==> src/rtl/prod_accumulator.sv <==
// Sums COUNT_N multiplier products per frame with saturation; result held until handed off.
// Latency: out_valid one clk after the last accept; in_ready is low while a result waits.
module prod_accumulator #(
    parameter int ACC_W   = 8,
    parameter int COUNT_N = 4
) (
    input  logic             clk,
    input  logic             rst_n,
    input  logic             in_valid,
    output logic             in_ready,
    input  logic [3:0]       prod,
    input  logic             clear,
    output logic             out_valid,
    input  logic             out_ready,
    output logic [ACC_W-1:0] acc_out,
    output logic             ovf
);

    localparam int CNT_W = $clog2(COUNT_N + 1);
    localparam logic [CNT_W-1:0] CNT_LAST = CNT_W'(COUNT_N);

    typedef enum logic {
        ST_ACCUM = 1'b0,
        ST_DONE  = 1'b1
    } state_t;

    state_t           r_state;
    state_t           w_state_nxt;
    logic [ACC_W-1:0] r_acc;
    logic [CNT_W-1:0] r_cnt;
    logic             r_ovf;

    logic             w_accept;
    logic             w_handoff;
    logic [ACC_W:0]   w_sum;
    logic [ACC_W-1:0] w_sum_sat;
    logic [CNT_W-1:0] w_cnt_inc;
    logic             w_last;

    // rst_n gates in_ready so nothing looks acceptable while reset is held.
    assign in_ready  = rst_n & (r_state == ST_ACCUM) & ~clear;
    assign w_accept  = in_valid & in_ready;
    assign w_handoff = (r_state == ST_DONE) & out_ready & ~clear;

    assign w_sum     = {1'b0, r_acc} + (ACC_W + 1)'(prod);
    assign w_sum_sat = w_sum[ACC_W] ? '1 : w_sum[ACC_W-1:0];
    assign w_cnt_inc = r_cnt + CNT_W'(1);
    assign w_last    = (w_cnt_inc == CNT_LAST);

    always_ff @(posedge clk or negedge rst_n) begin
        if (!rst_n) begin
            r_state <= ST_ACCUM;
        end else begin
            r_state <= w_state_nxt;
        end
    end

    always_comb begin
        w_state_nxt = r_state;
        if (clear) begin
            w_state_nxt = ST_ACCUM;
        end else begin
            case (r_state)
                ST_ACCUM: if (w_accept && w_last) w_state_nxt = ST_DONE;
                ST_DONE:  if (out_ready)          w_state_nxt = ST_ACCUM;
                default:                          w_state_nxt = ST_ACCUM;
            endcase
        end
    end

    always_ff @(posedge clk or negedge rst_n) begin
        if (!rst_n) begin
            r_acc <= '0;
            r_cnt <= '0;
            r_ovf <= 1'b0;
        end else if (clear || w_handoff) begin
            r_acc <= '0;
            r_cnt <= '0;
            r_ovf <= 1'b0;
        end else if (w_accept) begin
            r_acc <= w_sum_sat;
            r_cnt <= w_cnt_inc;
            r_ovf <= r_ovf | w_sum[ACC_W];
        end
    end

    assign out_valid = (r_state == ST_DONE);
    assign acc_out   = r_acc;
    assign ovf       = r_ovf;

endmodule

==> config.mk <==
export PLATFORM = ihp-sg13g2
export DESIGN_NAME = prod_accumulator
export DESIGN_NICKNAME = d
export VERILOG_FILES = /design/src/rtl/prod_accumulator.sv
export SDC_FILE = /design/constraint.sdc
export NUM_CORES = 1
export LEC_CHECK = 0
export ABC_CLOCK_PERIOD_IN_PS = 1600
export BUFFER_PORTS_ARGS = -buffer_cell sg13g2_buf_2
export CAP_MARGIN = 20
export CORE_AREA = 18 18 81 84
export DETAILED_ROUTE_END_ITERATION = 10
export DIE_AREA = 0 0 99 102
export PLACE_DENSITY = 0.7
export SLEW_MARGIN = 0
export SYNTH_ARGS = -nofsm -noshare
export SYNTH_HDL_FRONTEND = slang
export SYNTH_SLANG_ARGS = --single-unit
export TNS_END_PERCENT = 100
==> constraint.sdc <==
create_clock -name clk -period 1.6 [get_ports clk]
set_clock_uncertainty 0.1 [all_clocks]
set_input_delay 0 -clock clk [delete_from_list [all_inputs] [get_ports clk]]
set_output_delay 0 -clock clk [all_outputs]
set_load 0.05 [all_outputs]
==> results of run 1 <==
==> cell usage after synthesis <==
master / instances
dfrbpq_1: 13
inv_1: 9
nor2_1: 9
o21ai_1: 9
a21oi_1: 7
nand2_1: 7
nand3_1: 5
nand4_1: 5
a221oi_1: 4
a22oi_1: 4
nor3_1: 4
xnor2_1: 4
and2_1: 3
and3_1: 3
buf_1: 3
a21o_1: 1
and2_2: 1
and4_1: 1
buf_8: 1
mux2_1: 1
nand2b_1: 1
nand3b_1: 1
nor3_2: 1
nor4_1: 1
or3_1: 1
or3_2: 1
xor2_1: 1
==> area by class of cell <==
| type | count | area [um2] | area share, % |
|---|---|---|---|
| multi-input cells | 75 | 769.3 | 42.40 |
| flip-flops and latches | 13 | 636.9 | 35.10 |
| repair buffers | 35 | 326.6 | 18.00 |
| inverters | 9 | 48.99 | 2.700 |
| clock buffers | 3 | 27.22 | 1.500 |
| clock inverters | 1 | 5.443 | 0.3000 |
==> registers in the layout, indices dropped and copies added (netlist names) <==
register   count
r_cnt          3
out_valid      1
ovf            1
acc_out        8
==> cells by family after synthesis <==
group                  Yosys count  share of synthesized area, %
buffers and inverters           13                         6.288
AND/OR/NAND/NOR                 44                         27.94
multiplexers                     1                         1.209
XOR/XNOR                         5                         4.837
flip-flops                      13                         42.45
AO/OA/AOI/OAI                   25                         17.28
==> worst reg2reg max path: stages (launching register included) <==
cell,delay (ns)
dfrbpq_1,0.27
and2_1,0.14
o21ai_1,0.09
a221oi_1,0.32
nand4_1,0.24
a221oi_1,0.19
==> what timing repair did <==
item,4_1_cts,5_1_grt
hold endpoints to repair,7,0
setup buffers,0,4
setup endpoints to repair,0,1
hold buffers,4,0
gates resized for setup,0,1
==> power by group <==
part	internal (uW)	switching (uW)	total, uW
Clock	39.6	65.3	105
Combinational	52.2	89.2	141
Sequential	458	14.4	472
Total	550	169	719
==> layout by cell type, fill, tap and decap left out, drive strengths merged <==
| master | instances |
|---|---|
| inv | 10 |
| and4 | 1 |
| dlygate4sd3 | 4 |
| a21o | 1 |
| a21oi | 7 |
| nor2 | 9 |
| and2 | 4 |
| or3 | 2 |
| nor4 | 1 |
| nand3b | 1 |
| dfrbpq | 13 |
| buf | 34 |
| a221oi | 4 |
| mux2 | 1 |
| nand2b | 1 |
| nand4 | 5 |
| a22oi | 4 |
| nand2 | 7 |
| and3 | 3 |
| xor2 | 1 |
| xnor2 | 4 |
| nor3 | 5 |
| o21ai | 9 |
| nand3 | 5 |
==> per-stage QoR <==
stage	hold slack [ns]	util [%]	setup slack [ns]	power (uW)	cell area, um2
after floorplan	-0.04728	-	0.02893	579.6	1501
after global placement	0.04086	42.04	0.2461	611.3	1686
after detailed placement	0.04677	42.04	0.1939	616.3	1686
after CTS	0.01248	44.48	0.03145	718.1	1784
after global routing	0.03263	45.25	0.003448	750.0	1814
final	0.02214	45.25	0.08657	718.6	1814
==> layer usage <==
metal / global-route usage, % / wire length [um]
Metal2: 10.91 / 1606
Metal3: 6.317 / 1283
Metal5: 0 / 0
Metal4: 0 / 148
==> how the worst max path moves through the flow <==
stage | startpoint | to | slack (ns) | cells past startpoint
floorplan | acc_out[2] | acc_out[0] | 0.03 | 6
global placement | acc_out[0] | acc_out[6] | 0.25 | 5
detailed placement | acc_out[0] | acc_out[6] | 0.19 | 5
CTS | clear | out_valid | 0.03 | 8
global route | clear | out_valid | 0.003 | 8
finish | clear | out_valid | 0.09 | 8
==> flow_metrics.tcl, run 1 <==
set metrics [dict create \
    path_buf_inv 4 \
    numCtsBuffers 3 \
    insertion_delay_ns 0.17 \
    grt_usage_pct 4.193 \
    min_period_ns 1.513 \
    die_w_um 99 \
    worstSetupPathType "input port to register" \
    nWellTaps 0 \
    antenna_found_initial 0 \
    htree_levels 1 \
    cellPowerDensity_mw_per_mm2 396.1 \
    clkSinkCount 13 \
    rsz0062_at_grt "false" \
    grt_max_degree 9 \
    crit_slowest_cell "dlygate4sd3_1" \
    hp-start "prod[3]" \
    core_area_mm2 0.004010 \
    r2r_setup_slack_ns 0.11 \
    drcViolationCount 0 \
    irDropWorstVdd_uv 4071 \
    netlist_instances 101 \
    dp_cells 124 \
    max_stage_delay_ns 0.37 \
    reg2reg_from "acc_out[0]" \
    antenna_cells 0 \
    p_leak_uw 0.1453 \
    hold_path_class "input port to register" \
    antenna_left 0 \
    synth_nets 110 \
    holdPathStages 4 \
    totalWireLength_um 3038 \
    finalCritPeriodShare_pct 94.59 \
    outcome "completed" \
    max_slew.worst_pin.slew_ns 0.3524 \
    syn_to_final_growth_pct 20.92 \
    fill_cells 248 \
    cp_top_family "buffers and inverters" \
    cts_tree "done" \
    maxSlewHeadroom_pct 85.95 \
    nets 146 \
    io_buffers 19 \
    rows 17 \
    critical_path_required_ns 1.56 \
    max_freq_mhz 660.8 \
    dpl.hpwl_um 2332 \
    cts-root-buf "buf_2" \
    gp_congestion 0.4758 \
    setup_tns_ns 0 \
    grt_pass1_wl_um 4932 \
    cp.arrival_ns 1.47 \
    wl_per_cell_um 22.34 \
    clockBufferDepth 2 \
    avgSynthCellArea_um2 14.86 \
    critical_path.startpoint_type "input port" \
    synth_area_leaders "dfrbpq_1, o21ai_1, nor2_1" \
    final_cells 136 \
    pin_count 20 \
    die_y_um 102 \
    vias 854 \
    ys_types 27 \
    setup_viol 0 \
    holdPathEnd "acc_out[3]" \
    grt.overflow.total 0 \
    netlist_area_mm2 0.001501 \
    yosys.area.top_type "dfrbpq_1" \
    end_kind "register" \
    drtPass1Iterations 4 \
    cp_max_fo 7 \
    reg2reg_depth 5 \
    grt_pass1_vias 848 \
    clkTransAtPathRegs_ns 0.07 \
    ys_ff_latch 13 \
    first_iter_violations 38 \
    synthDominantCellAreaShare_pct 42.45 \
    fp.dieArea_mm2 0.01010 \
    crit_chain "dlygate4sd3_1 -> buf_2 -> nor4_1 -> buf_2 -> nand2_1 -> or3_1 -> a21oi_1 -> dlygate4sd3_1" \
    initial_utilization_pct 37.42 \
    slew_viol_final 0 \
    finalHoldViolations 0 \
    viasPerCell 6.279 \
    drv_fanout 0 \
    cap_violations 0 \
    drive_above_1_share_pct 19.12 \
    ys_warn_count 1 \
    ys_seq_area_share_pct 42.45 \
    r2r-end "acc_out[6]" \
]
No activity file was read; power rests on OpenSTA's default activity.
==> run 2: changes to the inputs <==
Settings changed: ABC_CLOCK_PERIOD_IN_PS 1600 to 1250, BUFFER_PORTS_ARGS -buffer_cell sg13g2_buf_2 to not set, DONT_BUFFER_PORTS set to 1, PLACE_DENSITY 0.7 to 0.66.
Clock period 1.6 ns to 1.25 ns, I/O delays scaled along.
==> run 2 against run 1 <==
  * The flow now finishes with violations (setup timing)
  * Sequential power grew 28%
  * Die area did not move
  * Hold slack worse by 0.013 ns
  * Sequential share of layout area down 0.29 points
  * Routed wire length grew 6.3%
  * Setup slack lost 0.11 ns
  * Highest routed layer unchanged
  * First-iteration DRC count is 58% higher
  * Clock power rose by 32%
  * Register-to-register slack worse by 0.13 ns
  * Global-route usage increased by 0.31 points
  * Largest power group unchanged
  * Utilization grew 0.77 points
==> flow_metrics.tcl, run 2 (synthesis results as in run 1) <==
set metrics [dict create \
    outcome "finished with violations" \
    violations "setup timing" \
    largest_reg_flops 8 \
    antenna_found_initial 0 \
    die_w_um 99 \
    maxSlewHeadroom_pct 88.23 \
    max_freq_mhz 787.6 \
    htree_levels 1 \
    timing.critical_path.mode_cell "a221oi_1" \
    finalCritPeriodShare_pct 101.6 \
    rsz0062_at_grt "true" \
    gp_congestion 0.4809 \
    initial_utilization_pct 37.42 \
    dpl.hpwl_um 2429 \
    min_period_ns 1.270 \
    r2r-end "acc_out[0]" \
    hp-start "clear" \
    grt_pass1_vias 818 \
    drcViolationCount 0 \
    swShare_pct 23.39 \
    slew_viol_final 0 \
    cellPowerDensity_mw_per_mm2 514.8 \
    grt_pass1_wl_um 5061 \
    wl_per_cell_um 23.93 \
    io_buffers 0 \
    holdPathEnd "r_cnt[0]" \
    dp_cells 118 \
    power_uw 949.9 \
    grt.overflow.total 0 \
    fill_cells 257 \
    core_area_mm2 0.004010 \
    end_kind "register" \
    drtPass1Iterations 5 \
    critical_path.startpoint_type "register" \
    syn_to_final_growth_pct 22.97 \
    multi_input_area_um2 774.7 \
    nWellTaps 0 \
    vias 861 \
    fp.dieArea_mm2 0.01010 \
    pin_count 20 \
    r2r_setup_slack_ns -0.02 \
    power_frac_clock_pct 14.6 \
    cts_tree "done" \
    internal_power_uw 727.6 \
    antenna_cells 0 \
    drv_fanout 0 \
    holdPathStages 4 \
    max_slew.worst_pin.slew_ns 0.2950 \
    cap_violations 0 \
    power.net_switching_uw 222.2 \
    setup_ws_ns -0.01975 \
    irDropWorstVdd_uv 3922 \
    numCtsBuffers 3 \
    p_leak_uw 0.1408 \
    crit_slowest_cell "dfrbpq_2" \
    seq_area_um2 642.3 \
    cp.arrival_ns 1.22 \
    crit_chain "and2_2 -> o21ai_1 -> a221oi_1 -> buf_2 -> nand4_1 -> a221oi_1" \
    clkSinkCount 13 \
    hold_path_class "input port to register" \
    final_common_cell "buf_1" \
    crit_start "acc_out[0]" \
    viasPerCell 6.378 \
    grt_max_degree 14 \
    cts-root-buf "buf_2" \
    nets 145 \
    reg2reg_depth 6 \
    clockBufferDepth 2 \
    seq_power_share_pct 63.4 \
    clkTransAtPathRegs_ns 0.08 \
    insertion_delay_ns 0.18 \
    finalHoldViolations 0 \
    cp_max_fo 5 \
    grt_usage_pct 4.506 \
    totalWireLength_um 3230 \
    antenna_left 0 \
    die_y_um 102 \
    final_cell_mix "buf_1, inv_1, dfrbpq_1, nor2_1, o21ai_1" \
    reg2reg_from "acc_out[0]" \
    critical_path_required_ns 1.20 \
    first_iter_violations 60 \
    pwr-share-comb_pct 21.9 \
    worstSetupPathType "register to register" \
    drive_above_1_share_pct 11.11 \
    max_stage_delay_ns 0.23 \
    setup_viol 4 \
    rows 17 \
    final_cells 135 \
]
==> run 2: through the flow <==
step | hold WS (ns) | setup slack (ns) | util (%) | cell area [um2] | TNS, ns
after floorplan | -0.04728 | -0.1909 | - | 1506 | -0.6655
after global placement | -0.04443 | 0.02631 | 40.63 | 1629 | 0
after detailed placement | -0.04018 | -0.06115 | 40.63 | 1629 | -0.1159
after CTS | 0.005021 | 0.002021 | 44.52 | 1785 | 0
after global routing | 0.01933 | -0.1290 | 46.02 | 1845 | -0.8584
final | 0.009378 | -0.01975 | 46.02 | 1845 | -0.05558
==> run 2: worst max path at each step <==
stage | end | slack, ns | depth (start not counted)
after global routing | acc_out[0] | -0.13 | 6
after floorplan | acc_out[0] | -0.19 | 6
final | acc_out[0] | -0.02 | 6
after detailed placement | acc_out[6] | -0.06 | 5
after CTS | acc_out[6] | 0.002 | 6
after global placement | acc_out[6] | 0.03 | 5
==> run 2: worst max-delay path, delay by kind of cell (launching register included) <==
| family | cells | cell delay [ns] |
|---|---|---|
| and+or+nand+nor | 2 | 0.26 |
| DFF | 1 | 0.23 |
| buffers and inverters | 1 | 0.14 |
| AOI/OAI and AO/OA | 3 | 0.41 |
==> run 2: metal layers <==
| layer | part of all wire, % | vias to the layer above | wire [um] | global-route usage (%) |
|---|---|---|---|---|
| Metal5 | 0 | - | 0 | 0 |
| Metal4 | 3.9 | 0 | 127 | 0 |
| Metal3 | 45 | 33 | 1457 | 6.689 |
| Metal2 | 51 | 384 | 1645 | 11.85 |
| Metal1 | - | 444 | - | - |
==> run 2: timing repair <==
| action | 4_1_cts | 5_1_grt |
|---|---|---|
| pin swaps | 2 | 7 |
| hold buffers | 7 | 0 |
| setup buffers | 1 | 3 |
| gates resized for setup | 0 | 5 |
| hold endpoints to repair | 26 | 0 |
| endpoints found under the setup margin | 9 | 9 |
==> run 2: layout make-up <==
cell class	count	area share, %
Sequential cell	13	34.81
Clock inverter	1	0.2950
Timing Repair Buffer	34	18.78
Clock buffer	3	1.475
Inverter	9	2.655
Multi-Input combinational cell	75	41.99
==> run 2: power by group through the flow <==
| stage | Clock, uW | Sequential, uW | Combinational (uW) |
|---|---|---|---|
| 2_1_floorplan | 0 | 649 | 96.2 |
| 3_3_place_gp | 0 | 616 | 162 |
| 3_5_place_dp | 0 | 616 | 164 |
| 4_1_cts | 146 | 602 | 190 |
| 5_1_grt | 160 | 603 | 225 |
| 6_report | 139 | 603 | 208 |
==> run 3: changes to the inputs <==
Settings changed: CORE_AREA 18 18 81 84 to 22 22 85 88, DIE_AREA 0 0 99 102 to 0 0 107 110, TNS_END_PERCENT 100 to 30.
==> run 3 against run 2 <==
  * Utilization shrank 0.26 points
  * Total power shrank 0.67%
  * Clock power is essentially flat
  * Largest cell class unchanged
  * Global-route usage shrank 0.70 points
  * Critical endpoint unchanged
  * Non-clock buffer count grew 4
  * Critical path depth is the same
  * First-iteration DRC count shrank 13%
  * Critical path type unchanged
  * Register-to-register slack gained 0.02 ns
  * The run still ends with setup timing unresolved
  * Sequential share of layout area shrank 0.068 points
  * Flip-flop and latch count is the same
  * Sequential power is essentially flat
==> flow_metrics.tcl, run 3 (synthesis results as in run 1) <==
set metrics [dict create \
    setup_viol 1 \
    cap_violations 0 \
    violations "setup timing" \
    pre_cts_ws_ns 0.02783 \
    max_stage_delay_ns 0.22 \
    antenna_found_initial 0 \
    wl_per_cell_um 23.73 \
    largest_reg_flops 8 \
    drive_above_1_share_pct 9.353 \
    internal_power_uw 722.1 \
    nWellTaps 0 \
    initial_utilization_pct 37.14 \
    drcViolationCount 0 \
    grt_pass1_vias 830 \
    grt_pass1_wl_um 4939 \
    grt_usage_pct 3.801 \
    crit_chain "and2_1 -> o21ai_1 -> buf_1 -> a22oi_1 -> nand4_1 -> a221oi_1" \
    whs_ns 0.01177 \
    antenna_left 0 \
    cts-root-buf "buf_2" \
    dpl.hpwl_um 2383 \
    numCtsBuffers 3 \
    final_cell_mix "buf_1, inv_1, dfrbpq_1, nor2_1, o21ai_1" \
    setup_ws_ns -0.003935 \
    cellPowerDensity_mw_per_mm2 510.3 \
    syn_to_final_growth_pct 23.22 \
    min_period_ns 1.254 \
    max_slew.worst_pin.slew_ns 0.2908 \
    htree_levels 1 \
    cts_tree "done" \
    outcome "finished with violations" \
    cp.arrival_ns 1.18 \
    path_buf_inv 1 \
    insertion_delay_ns 0.17 \
    totalWireLength_um 3298 \
    drtPass1Iterations 4 \
    irDropWorstVdd_uv 2704 \
    crit_slowest_cell "dfrbpq_2" \
    final_common_cell "buf_1" \
    pin_count 20 \
    drv_fanout 0 \
    clkTransAtPathRegs_ns 0.07 \
    p_leak_uw 0.1427 \
    die_w_um 107 \
    end_kind "register" \
    first_iter_violations 52 \
    die_y_um 110 \
    slew_viol_final 0 \
    worstSetupPathType "register to register" \
    maxSlewHeadroom_pct 88.40 \
    viasPerCell 6.331 \
    antenna_cells 0 \
    critical_path_required_ns 1.18 \
    swShare_pct 23.45 \
    finalCritPeriodShare_pct 100.3 \
    cp_top_family "compound AO/OA/AOI/OAI gates" \
    fp.dieArea_mm2 0.01177 \
    power.net_switching_uw 221.3 \
    cp_max_fo 4 \
    power_frac_clock_pct 14.5 \
    place_area_mm2 0.001633 \
    finalHoldViolations 0 \
    critical_path.startpoint_type "register" \
    rsz0062_at_grt "true" \
    seq_power_share_pct 64.0 \
    rows 17 \
    design_area_mm2 0.001849 \
    grt_max_degree 14 \
    clockBufferDepth 2 \
    hold_path_class "input port to register" \
    vias 880 \
    io_buffers 0 \
    gp_congestion 0.4990 \
    nets 149 \
    core_area_mm2 0.004041 \
    clkSinkCount 13 \
    grt.overflow.total 0 \
    max_freq_mhz 797.5 \
    pwr-share-comb_pct 21.5 \
]
==> run 3: cell count changes in the layout (fill, tap and decap cells not counted), sizes merged <==
cell  before  now
buf       30   34
==> run 3: layout make-up <==
class | instances | area [um2]
inverters | 9 | 48.99
repair buffers | 38 | 344.7
multi-input cells | 75 | 780.2
flip-flops and latches | 13 | 642.3
clock buffers | 3 | 27.22
fillers | 260 | 2192
clock inverters | 1 | 5.443
==> run 3: routing by layer <==
layer | up-vias | track usage (%) | part of all wire (%) | wire [um]
Metal4 | 0 | 0 | 1.2 | 41
Metal1 | 451 | - | - | -
Metal5 | - | 0 | 0 | 0
Metal2 | 412 | 8.783 | 50 | 1638
Metal3 | 17 | 6.624 | 49 | 1618
==> run 3: repair_timing <==
item | CTS | global route
endpoints found under the setup margin | 0 | 12
hold endpoints to repair | 23 | 1
setup buffers | 0 | 6
resized for setup | 0 | 1
hold buffers | 6 | 1
==> run 3: per-stage QoR <==
step           instances  util (%)  setup TNS [ns]  power, uW
4_1_cts              130     43.65               0      923.5
6_report             139     45.76       -0.003935      943.5
3_3_place_gp         120     40.41               0      774.9
5_1_grt              139     45.76         -0.6344      981.4
3_5_place_dp         120     40.41               0      778.7
2_1_floorplan        101         -         -0.7114      745.4
==> run 3: worst paths after layout <==
path | start | to | slack [ns] | cells after the start
min reg2reg | r_cnt[2] | r_cnt[2] | 0.23 | 2
max reg2reg | acc_out[0] | acc_out[0] | -0.004 | 6
min in group asynchronous | rst_n | acc_out[3] | 0.37 | 2
max | acc_out[0] | acc_out[0] | -0.004 | 6
max in group asynchronous | rst_n | ovf | 0.56 | 2
min | prod[1] | acc_out[1] | 0.01 | 4
==> run 3: worst reg2reg max path, stage by stage, from the launching register on <==
cell and delay (ns):
dfrbpq_2 0.22, and2_1 0.11, o21ai_1 0.08, buf_1 0.08, a22oi_1 0.16, nand4_1 0.17
a221oi_1 0.19
==> run 3: power groups by stage <==
| stage | Sequential (uW) | Clock [uW] | Combinational (uW) |
|---|---|---|---|
| after floorplan | 649 | 0 | 96.2 |
| after global placement | 619 | 0 | 156 |
| after detailed placement | 620 | 0 | 159 |
| after CTS | 607 | 139 | 178 |
| after global routing | 604 | 156 | 221 |
| final | 604 | 137 | 203 |
